<file path="src/rtl/simple_mac_rx.sv">
// simple_mac_rx: MII receive MAC stripping preamble/FCS, checking CRC/length, streaming bytes out
module simple_mac_rx #(
  parameter int MIN_LEN = 64,
  parameter int MAX_LEN = 1518
) (
  input  logic        eth_rxclk,
  input  logic        rst,
  input  logic        eth_rxdv,
  input  logic [3:0]  eth_rxd,
  input  logic        eth_rxer,
  output logic [7:0]  rx_tdata,
  output logic        rx_tvalid,
  output logic        rx_tlast,
  output logic        rx_tuser,
  output logic [15:0] frame_cnt,
  output logic [15:0] err_cnt
);
  typedef enum logic [1:0] {IDLE, PRE, DATA, DROP} state_t;
  localparam logic [15:0] MIN_L = 16'(MIN_LEN);
  localparam logic [15:0] MAX_L = 16'(MAX_LEN);
  localparam logic [31:0] RESIDUE = 32'hDEBB20E3;
  state_t state, state_nxt;
  logic phase, rxer_seen, sfd, byte_done, eof, bad;
  logic [3:0] lo_nib;
  logic [7:0] new_byte;
  logic [15:0] byte_cnt;
  logic [31:0] crc, crc_nxt;
  logic [4:0][7:0] pipe;
  logic [4:0] pipe_vld;
  function automatic logic [31:0] crc8(input logic [31:0] c, input logic [7:0] d);
    logic [31:0] r;
    r = c ^ {24'h0, d};
    for (int i = 0; i < 8; i++) r = r[0] ? (r >> 1) ^ 32'hEDB88320 : r >> 1;
    return r;
  endfunction
  // state register; reset lands in DROP so an interrupted frame is discarded
  always_ff @(posedge eth_rxclk) state <= rst ? DROP : state_nxt;
  // next state and per-cycle control strobes
  always_comb begin
    state_nxt = state;
    sfd = 1'b0;
    byte_done = 1'b0;
    eof = 1'b0;
    case (state)
      IDLE: if (eth_rxdv) state_nxt = (eth_rxd == 4'h5) ? PRE : DROP;
      PRE: begin
        if (!eth_rxdv) state_nxt = IDLE;
        else if (eth_rxd == 4'hD) begin
          state_nxt = DATA;
          sfd = 1'b1;
        end else if (eth_rxd != 4'h5) state_nxt = DROP;
      end
      DATA: begin
        if (!eth_rxdv) begin
          state_nxt = IDLE;
          eof = 1'b1;
        end else byte_done = phase;
      end
      default: if (!eth_rxdv) state_nxt = IDLE;
    endcase
  end
  assign new_byte = {eth_rxd, lo_nib};
  assign crc_nxt = crc8(crc, new_byte);
  assign bad = (crc != RESIDUE) || phase || rxer_seen || (byte_cnt < MIN_L) || (byte_cnt > MAX_L);
  // byte assembly, CRC, FCS hold pipe, beat generation and frame counters
  always_ff @(posedge eth_rxclk) begin
    if (rst) begin
      phase <= 1'b0;
      rxer_seen <= 1'b0;
      lo_nib <= '0;
      byte_cnt <= '0;
      crc <= 32'hFFFFFFFF;
      pipe <= '0;
      pipe_vld <= '0;
      rx_tdata <= '0;
      rx_tvalid <= 1'b0;
      rx_tlast <= 1'b0;
      rx_tuser <= 1'b0;
      frame_cnt <= '0;
      err_cnt <= '0;
    end else begin
      rx_tvalid <= 1'b0;
      rx_tlast <= 1'b0;
      rx_tuser <= 1'b0;
      if (sfd) begin
        phase <= 1'b0;
        rxer_seen <= 1'b0;
        byte_cnt <= '0;
        crc <= 32'hFFFFFFFF;
        pipe_vld <= '0;
      end
      if (state == DATA && eth_rxdv) begin
        phase <= ~phase;
        rxer_seen <= rxer_seen | eth_rxer;
        if (!phase) lo_nib <= eth_rxd;
        if (byte_done) begin
          crc <= crc_nxt;
          byte_cnt <= (byte_cnt == 16'hFFFF) ? byte_cnt : byte_cnt + 16'd1;
          pipe <= {pipe[3:0], new_byte};
          pipe_vld <= {pipe_vld[3:0], 1'b1};
          if (pipe_vld[4]) begin
            rx_tvalid <= 1'b1;
            rx_tdata <= pipe[4];
          end
        end
      end
      if (eof) begin
        if (pipe_vld[4]) begin
          rx_tvalid <= 1'b1;
          rx_tlast <= 1'b1;
          rx_tuser <= bad;
          rx_tdata <= pipe[4];
        end
        if (pipe_vld[4] && !bad) frame_cnt <= frame_cnt + 16'd1;
        else err_cnt <= err_cnt + 16'd1;
      end
    end
  end
endmodule

</file>
<file path="config.mk">
export PLATFORM = ihp-sg13g2
export DESIGN_NAME = simple_mac_rx
export DESIGN_NICKNAME = d
export VERILOG_FILES = /design/src/rtl/simple_mac_rx.sv
export SDC_FILE = /design/constraint.sdc
export NUM_CORES = 1
export LEC_CHECK = 0
export BUFFER_PORTS_ARGS = -buffer_cell sg13g2_buf_4
export CAP_MARGIN = 20
export CORE_ASPECT_RATIO = 1.1
export CORE_UTILIZATION = 35
export CTS_BUF_LIST = sg13g2_buf_8 sg13g2_buf_16
export CTS_CLUSTER_SIZE = 8
export DETAILED_ROUTE_END_ITERATION = 12
export PLACE_DENSITY = 0.58
export SLEW_MARGIN = 5
export SYNTH_ARGS = -nofsm -noshare
export SYNTH_HDL_FRONTEND = slang
export SYNTH_SLANG_ARGS = --single-unit
</file>
<file path="constraint.sdc">
create_clock -name eth_rxclk -period 3.1 [get_ports eth_rxclk]
set_input_delay 0.155 -clock eth_rxclk [delete_from_list [all_inputs] [get_ports eth_rxclk]]
set_output_delay 0.155 -clock eth_rxclk [all_outputs]
set_load 0.01 [all_outputs]
</file>
==> results of run 1 <==
power groups by stage:
| stage | Sequential (mW) | Combinational [mW] | Clock, mW |
|---|---|---|---|
| finish | 2.47 | 0.178 | 2.21 |
| global route | 2.47 | 0.199 | 2.34 |
| CTS | 2.47 | 0.177 | 2.24 |
| detailed placement | 2.49 | 0.172 | 0 |
| global placement | 2.49 | 0.173 | 0 |
| floorplan | 2.49 | 0.131 | 0 |
state kept, by name, indices dropped and copies added, names as in the netlist, 2 cells and up:
register and count:
byte_cnt 16, pipe 40, err_cnt 16, rx_tdata 8, crc 32, frame_cnt 16
pipe_vld 5, lo_nib 4, state 2
placed cells by master (no fill, tap or decap), drive strengths merged:
master	n
and4	7
or4	4
nand2b	13
nor2	22
dlygate4sd3	6
nor4	11
tiehi	144
a21oi	101
inv	60
o21ai	31
or2	3
nor2b	8
a21o	2
a22oi	30
nand3b	4
nand4	17
nand2	142
dfrbpq	144
xor2	6
or3	22
xnor2	66
and3	7
and2	6
nand3	28
buf	158
nor3	8
mux2	11
a221oi	2
per-layer routing:
layer / track usage / vias to the layer above / part of all wire
Metal1: - / 3197 / -
Metal2: 0.145 / 2534 / 0.54
Metal3: 0.0931 / 52 / 0.44
Metal4: 0 / 2 / 0.018
Metal5: 0 / - / 0.000045
metrics by stage:
step / cells / util / hold WS (ns)
6_report: 1063 / 0.450 / 0.0239
2_1_floorplan: 939 / - / 0.261
3_3_place_gp: 992 / 0.404 / 0.278
4_1_cts: 1063 / 0.450 / 0.0101
5_1_grt: 1063 / 0.450 / 0.0207
3_5_place_dp: 992 / 0.404 / 0.281
worst paths after layout:
check | start | endpoint | slack [ns] | cells past startpoint
hold / removal | rst | rxer_seen | 0.02 | 3
setup / recovery | crc[28] | err_cnt[7] | 1.07 | 9
hold reg to reg | pipe[27] | pipe[35] | 0.29 | 2
setup reg to reg | crc[28] | err_cnt[7] | 1.07 | 9
worst max-delay path, cell delays in order (launching register included):
cell      delay (ns)
dfrbpq_1        0.20
nand2b_1        0.07
nor4_1          0.38
nand3_1         0.16
nor4_1          0.42
buf_1           0.20
buf_2           0.13
buf_1           0.16
or3_1           0.13
a21oi_1         0.05
layout make-up:
class / instances / area [um^2]
Clock buffer: 49 / 1500
Clock inverter: 16 / 87.1
Fill cell: 2244 / 20400
Inverter: 44 / 240
Multi-Input combinational cell: 551 / 5510
Sequential cell: 144 / 7050
Tie cell: 144 / 1050
Timing Repair Buffer: 115 / 1250
cell families (layout without fill, tap and decap cells):
family                    Yosys count  after routing  synth area share
DFF                               144            144             0.530
buffers and inverters             100            224            0.0552
and+or+nand+nor                   302            302             0.202
muxes                              11             11            0.0150
AOI/OAI and AO/OA                 166            166             0.119
xor gates and xnor gates           72             72            0.0785
other                               1            144          0.000545
timing repair:
item | in CTS | in global routing
hold buffers | 6 | 0
setup buffers | 0 | 0
hold endpoints to repair | 9 | 0
==> results.ini, run 1 <==
[place]
hpwl_um = 16700
place_ws_ns = 1.08
port_buffers = 50
placed_area_um2 = 15000
place.gp.congestion = 0.440

[synth]
syn_inst = 796
synth.most_common_cell = dfrbpq_1
yosys.area.top_type = dfrbpq_1
netlist.area_leader.share = 0.530
synth_warnings = 1
synth_cell_types = 32
ys_seq_elements = 144
synth-main-ff-cell = dfrbpq_1
synth.top_cells.by_area = dfrbpq_1 (53%), nand2_1 (7.7%), xnor2_1 (7.2%)
netlist_area_um2 = 13300
syn_avg_cell_area_um2 = 16.7
yosysSeqAreaShare = 0.530
synth_common_cells = dfrbpq_1 (144), nand2_1 (142), a21oi_1 (100), xnor2_1 (66), inv_1 (44)

[worst_setup_path]
cp-end-kind = flip-flop
crit_required_ns = 3.35
arrival_ns = 2.27
start_kind = flip-flop
path_class = reg2reg
critPathMaxFanout = 8

[routing]
route.metal4.wl_um = 399
metal3WireLength_um = 9850
via_count = 5785
first_pass_iters = 4
wl_per_cell_um = 21.1
drtIter0Drc = 213
drt-total-wl_um = 22400
wl_metal2_um = 12200
drc = 0
viasPerCell = 5.44
drtAntennaViolNets = 0

[final_layout]
final_nets = 1057
synthToLayoutAreaGrowth_pct = 25.5
diodes = 0
fin_area_um2 = 16700
drive_gt1_frac = 0.0960

[cts]
cts_root_buf = buf_8
cts_htree_levels = 5
worstSkewPairLatency_ns = 0.37
cts.repair.resized = 0
cts.path.max_buffers = 3
numCtsBuffers = 49
clock-sinks = 144
clk_pin_slew_ns = 0.03
cts_tree = built

[floorplan]
start_util = 0.359
die-width_um = 221
ioPinCount = 51
rows = 53
dieArea_um2 = 52900
die_h_um = 240
core_area_um2 = 37100
tapCellCount = 0

[global_routing]
grt_max_degree = 17
gr-total-overflow = 0
grt_antenna_before_repair = 0
grt_pass1_vias = 6000
grt_pass1_wl_um = 36800
grt_util_all_layers = 0.0585

[timing]
finalSetupViolations = 0
fin_skew_ns = 0.00544
maxSlewViolCount = 0
fin_crit_ns = 2.03
tns_ns = 0
drv_fanout = 1
period_share = 0.654
setup_ws_ns = 1.07
max_freq_mhz = 493
relSlewSlack = 0.767
worst_pin_slew_ns = 0.585
rsz0062_at_grt = false
hold_violations = 0

[power_and_ir_drop]
p_leak_nw = 1360
power_density_nw_per_um2 = 291
ir_worst_vdd_v = 0.00448
p_sw_mw = 0.783
power.internal_mw = 4.08
power_frac_comb = 0.037
sequentialPowerShare = 0.509
power_mw = 4.86
p_sw_frac = 0.161
clkPwrFrac = 0.455

[status]
outcome = finished with violations
violations = fanout limit

[worst_hold_path]
hold_path_class = in2reg

[run]
cap_violations = 0

(Power assumes the default switching activity.)
==> run 2, diff against run 1 <==
Clock period 3.1 ns to 1.95 ns, I/O delays scaled along.
==> run 2 against run 1 <==
  * Register-to-register slack got worse by 0.83 ns
  * Largest power group unchanged
  * Highest routed layer is now Metal4
  * Utilization rose by 0.40 points
  * Combinational power rose by 63%
  * Clock skew rose by 0.0046 ns
  * The flow still finishes with violations (fanout limit)
  * Worst setup slack got worse by 0.83 ns
  * First-iteration DRC count rose by 19%
  * Cell area rose by 0.89%
  * Critical path type unchanged
  * Count of clock-buffer cells in the layout did not move
  * Clock power rose by 59%
  * Wire length rose by 1.4%
==> results.ini, run 2 (synthesized netlist as in run 1, its figures left out) <==
[global_routing]
grt_antenna_before_repair = 0  ; unchanged
gr-total-overflow = 0  ; unchanged
metal4_usage = 0  ; unchanged
use_metal2 = 0.148  ; was 0.145
grt_pass1_vias = 6138  ; was 6,000
grt_pass1_wl_um = 37500  ; was 36,800 um
grt_max_degree = 17  ; unchanged
grt_util_all_layers = 0.0594  ; was 0.0585
grt_use_metal3 = 0.0942  ; was 0.0931
top_usage_layer = Metal2  ; unchanged

[status]
outcome = finished with violations  ; unchanged
violations = fanout limit  ; unchanged

[timing]
period_share = 0.875  ; was 0.654
fin_crit_ns = 1.71  ; was 2.03 ns
worst_pin_slew_ns = 0.384  ; was 0.585 ns
drv_fanout = 1  ; unchanged
relSlewSlack = 0.847  ; was 0.767
hold_ws_ns = 0.0387  ; was 0.0239 ns
rsz0062_at_grt = false  ; unchanged
hold_violations = 0  ; unchanged
fin_skew_ns = 0.0100  ; was 0.00544 ns
setup_ws_ns = 0.244  ; was 1.07 ns
max_freq_mhz = 586  ; was 493 MHz
maxSlewViolCount = 0  ; unchanged
finalSetupViolations = 0  ; unchanged
tns_ns = 0  ; unchanged

[cts]
cts_root_buf = buf_8  ; unchanged
cts.path.max_buffers = 3  ; unchanged
cts.repair.resized = 0  ; unchanged
numCtsBuffers = 49  ; unchanged
clk_pin_slew_ns = 0.03  ; about the same
cts_htree_levels = 5  ; unchanged
clock-sinks = 144  ; unchanged
cts_setup_buffers = 0  ; unchanged
worstSkewPairLatency_ns = 0.37  ; about the same
cts_hold_buf = 7  ; was 6
cts_tree = built  ; unchanged

[run]
cap_violations = 0  ; unchanged

[worst_hold_path]
hold_path_class = in2reg  ; unchanged
hold_end = crc[14]  ; was rxer_seen
min_path_cells = 3  ; unchanged
hp-start = rst  ; unchanged

[final_layout]
fin_cells = 1081  ; was 1,063
fin_util = 0.454  ; was 0.450
drive_gt1_frac = 0.0962  ; was 0.0960
final_nets = 1075  ; was 1,057
largest_reg_flops = 40  ; unchanged
final_cell_mix = dfrbpq_1 (144), tiehi (144), nand2_1 (142)  ; unchanged
top_regs = pipe: 40 flops, crc: 32 flops  ; unchanged
fillers = 2251  ; was 2,244
largest_register = pipe  ; unchanged
diodes = 0  ; unchanged
fin_area_um2 = 16800  ; was 16,700 um^2
synthToLayoutAreaGrowth_pct = 26.6  ; was 25.5%

[worst_setup_path]
timing.rr.end = frame_cnt[8]  ; was err_cnt[7]
crit_required_ns = 2.19  ; was 3.35 ns
r2r_slack_ns = 0.24  ; was 1.07 ns
crit_start = crc[28]  ; unchanged
start_kind = flip-flop  ; unchanged
rr_worst_depth = 8  ; was 9
r2r-start = crc[28]  ; unchanged
cp-end-kind = flip-flop  ; unchanged
arrival_ns = 1.95  ; was 2.27 ns
critPathMaxFanout = 8  ; unchanged
path_class = reg2reg  ; unchanged

[place]
place.gp.congestion = 0.445  ; was 0.440
port_buffers = 50  ; unchanged
place_ws_ns = 0.250  ; was 1.08 ns
place_inst = 1009  ; was 992
placed_area_um2 = 15100  ; was 15,000 um^2
hpwl_um = 17100  ; was 16,700 um

[routing]
drtAntennaViolNets = 0  ; unchanged
drtIter0Drc = 254  ; was 213
route.metal4.wl_um = 329  ; was 399 um
metal3WireLength_um = 9790  ; was 9850 um
wl_metal2_um = 12600  ; was 12,200 um
drc = 0  ; unchanged
viasPerCell = 5.46  ; was 5.44
first_pass_iters = 4  ; unchanged
wl_per_cell_um = 21.0  ; was 21.1 um
drt-total-wl_um = 22700  ; was 22,400 um
via_count = 5900  ; was 5,785

[floorplan]
tapCellCount = 0  ; unchanged
rows = 53  ; unchanged
die-width_um = 221  ; unchanged
dieArea_um2 = 52900  ; unchanged
start_util = 0.359  ; unchanged
core_area_um2 = 37100  ; unchanged
die_h_um = 240  ; unchanged
ioPinCount = 51  ; unchanged

[power_and_ir_drop]
power_frac_comb = 0.037  ; about the same
power_mw = 7.74  ; was 4.86 mW
clkPwrFrac = 0.454  ; was 0.455
power.internal_mw = 6.49  ; was 4.08 mW
ir_worst_vdd_v = 0.00776  ; was 0.00448 V
p_leak_nw = 1350  ; was 1360 nW
sequentialPowerShare = 0.508  ; was 0.509
power_density_nw_per_um2 = 459  ; was 291 nW/um^2
p_sw_mw = 1.25  ; was 0.783 mW
p_sw_frac = 0.162  ; was 0.161

[run 2: changes by cell type in the layout (fill, tap and decap cells not counted)]
cell,before,now
buf_1,58,73
buf_2,1,2
buf_4,50,51
dlygate4sd3_1,6,7
[run 2: layout make-up]
cell class              instances  area (um^2)  share of cell area
flip-flops and latches        144         7050               0.419
multi-input cells             551         5510               0.327
clock buffers                  49         1500              0.0893
repair buffers                133         1400              0.0833
tie cells                     144         1050              0.0620
inverters                      44          240              0.0142
clock inverters                16         87.1             0.00517
[run 2: how the worst max path moves through the flow]
stage | to | slack, ns
floorplan | frame_cnt[15] | 0.53
global placement | frame_cnt[8] | 0.28
detailed placement | frame_cnt[8] | 0.25
CTS | frame_cnt[8] | 0.26
global route | err_cnt[14] | 0.06
finish | frame_cnt[8] | 0.24
[run 2: layer usage]
layer,vias to the layer above,part of all wire
Metal4,0,0.014
Metal5,-,0
Metal1,3230,-
Metal3,57,0.43
Metal2,2613,0.55
[run 2: power groups by stage]
stage | clock, mW | combinational [mW] | sequential, mW
2_1_floorplan | 0 | 0.208 | 3.96
3_3_place_gp | 0 | 0.278 | 3.96
3_5_place_dp | 0 | 0.278 | 3.97
4_1_cts | 3.57 | 0.288 | 3.93
5_1_grt | 3.72 | 0.325 | 3.93
6_report | 3.52 | 0.290 | 3.93
[run 2: worst max-delay path: stages (launching register included)]
cell,delay (ns)
dfrbpq_1,0.20
nand2b_1,0.08
nor4_1,0.34
buf_1,0.18
nand4_1,0.11
or4_1,0.27
buf_1,0.17
or3_1,0.15
a21oi_1,0.08
==> run 3, diff against run 2 <==
Settings changed: BUFFER_PORTS_ARGS -buffer_cell sg13g2_buf_4 to not set, DONT_BUFFER_PORTS set to 1, PLACE_DENSITY 0.58 to 0.56, SETUP_SLACK_MARGIN set to 0.02.
==> run 3 against run 2 <==
  * The flow finishes with violations (hold timing, fanout limit)
  * Combinational power barely moved
  * Count of clock-buffer cells in the layout did not move
  * Total power fell by 0.14%
  * Maximum frequency fell by 5.0%
  * Non-clock buffer count fell by 44
  * Utilization fell by 1.7 points
  * Worst hold slack got worse by 0.041 ns
  * Cell area fell by 3.7%
  * Worst setup slack got worse by 0.090 ns
  * Die area did not move
  * Critical path type unchanged
  * Largest cell class unchanged
  * Largest power group unchanged
==> results.ini, run 3 (synthesized netlist as in run 1, its figures left out) <==
[global_routing]
metal4_usage = 0  ; unchanged
grt_pass1_vias = 5837  ; was 6,138
use_metal2 = 0.145  ; was 0.148
grt_max_degree = 88  ; was 17
grt_pass1_wl_um = 37000  ; was 37,500 um
grt_util_all_layers = 0.0592  ; was 0.0594
gr-total-overflow = 0  ; unchanged
grt_use_metal3 = 0.0961  ; was 0.0942
top_usage_layer = Metal2  ; unchanged
grt_antenna_before_repair = 1  ; was 0

[place]
hpwl_um = 15800  ; was 17,100 um
place.gp.congestion = 0.444  ; was 0.445
port_buffers = 0  ; was 50

[timing]
hold_ws_ns = -0.00178  ; was 0.0387 ns
rsz0062_at_grt = false  ; unchanged
hold_violations = 1  ; was 0
fin_skew_ns = 0.0104  ; was 0.0100 ns
relSlewSlack = 0.849  ; was 0.847
max_freq_mhz = 557  ; was 586 MHz
maxSlewViolCount = 0  ; unchanged
period_share = 0.921  ; was 0.875
worst_pin_slew_ns = 0.379  ; was 0.384 ns
drv_fanout = 1  ; unchanged
finalSetupViolations = 0  ; unchanged
fin_crit_ns = 1.80  ; was 1.71 ns
tns_ns = 0  ; unchanged

[cts]
cts_root_buf = buf_8  ; unchanged
cts_htree_levels = 5  ; unchanged
cts.repair.resized = 0  ; unchanged
clock-sinks = 144  ; unchanged
numCtsBuffers = 49  ; unchanged
cts_tree = built  ; unchanged
worstSkewPairLatency_ns = 0.37  ; about the same
cts.path.max_buffers = 3  ; unchanged
clk_pin_slew_ns = 0.03  ; about the same

[final_layout]
regArea_um2 = 7050  ; unchanged
drive_gt1_frac = 0.0501  ; was 0.0962
fillers = 2230  ; was 2,251
largest_register = pipe  ; unchanged
final_cell_mix = dfrbpq_1 (144), tiehi (144), nand2_1 (142)  ; unchanged
largest_reg_flops = 40  ; unchanged
top_regs = pipe: 40 flops, crc: 32 flops  ; unchanged
final_nets = 1031  ; was 1,075
multiInputGateArea_um2 = 5510  ; unchanged
synthToLayoutAreaGrowth_pct = 21.9  ; was 26.6%

[routing]
wl_per_cell_um = 23.0  ; was 21.0 um
metal3WireLength_um = 10500  ; was 9790 um
route.metal4.wl_um = 366  ; was 329 um
drc = 0  ; unchanged
drtIter0Drc = 180  ; was 254
via_count = 5740  ; was 5,900
wl_metal2_um = 13000  ; was 12,600 um
first_pass_iters = 4  ; unchanged
viasPerCell = 5.52  ; was 5.46
drtAntennaViolNets = 0  ; unchanged
drt-total-wl_um = 23900  ; was 22,700 um

[worst_setup_path]
crit_required_ns = 2.20  ; was 2.19 ns
path_class = reg2reg  ; unchanged
cp-end-kind = flip-flop  ; unchanged
arrival_ns = 2.04  ; was 1.95 ns
start_kind = flip-flop  ; unchanged
critPathMaxFanout = 8  ; unchanged
r2r_slack_ns = 0.15  ; was 0.24 ns

[floorplan]
ioPinCount = 51  ; unchanged
core_area_um2 = 37100  ; unchanged
start_util = 0.359  ; unchanged
tapCellCount = 0  ; unchanged
dieArea_um2 = 52900  ; unchanged
rows = 53  ; unchanged
die-width_um = 221  ; unchanged
die_h_um = 240  ; unchanged

[power_and_ir_drop]
power_density_nw_per_um2 = 476  ; was 459 nW/um^2
p_leak_nw = 1390  ; was 1350 nW
ir_worst_vdd_v = 0.0216  ; was 0.00776 V

[status]
outcome = finished with violations  ; unchanged
violations = hold timing, fanout limit  ; was fanout limit

[run]
cap_violations = 0  ; unchanged

[worst_hold_path]
hold_path_class = in2reg  ; unchanged

## run 3: critical path: stages, from the launching register on
cell and delay [ns]:
dfrbpq_1 0.19, nor2b_1 0.19, nand2_1 0.24, buf_1 0.20, buf_1 0.18, buf_1 0.17
nand2_1 0.07, a21oi_1 0.06, dlygate4sd3_1 0.38
## run 3: where the power goes
part	total [mW]	internal, mW	switching, mW
Sequential	3.93	3.93	0.00848
Clock	3.51	2.45	1.05
Combinational	0.287	0.104	0.183
Total	7.73	6.48	1.24
## run 3: area by class of cell
class                   instances  area share
diodes                          3     0.00101
clock buffers                  49      0.0927
clock inverters                16     0.00537
inverters                      44      0.0148
multi-input cells             551       0.340
flip-flops and latches        144       0.435
tie cells                     144      0.0644
repair buffers                 89      0.0472
## run 3: worst paths after layout
kind                  from  cells after the start   endpoint
setup / recovery  state[1]                      8    pipe[6]
hold / removal    eth_rxdv                      3  rxer_seen
setup reg to reg  state[1]                      8    pipe[6]
hold reg to reg   pipe[19]                      2   pipe[27]
## run 3: stage by stage
step | util | std cells | setup WS, ns | area [um^2] | power [mW]
global route | 0.437 | 1040 | 0.0320 | 16200 | 7.97
CTS | 0.433 | 1016 | 0.153 | 16100 | 7.78
finish | 0.437 | 1040 | 0.154 | 16200 | 7.73
global placement | 0.384 | 938 | 0.170 | 14300 | 4.20
floorplan | - | 939 | 0.526 | 14300 | 4.17
detailed placement | 0.384 | 938 | 0.166 | 14300 | 4.19
## run 3: routing by layer
layer,up-vias,part of all wire
Metal1,3158,-
Metal2,2529,0.54
Metal3,50,0.44
Metal4,3,0.015
Metal5,-,0.00050
## run 3: repair_timing
item	in CTS	in global routing
hold endpoints to repair	94	0
setup buffers	0	0
hold buffers	13	0
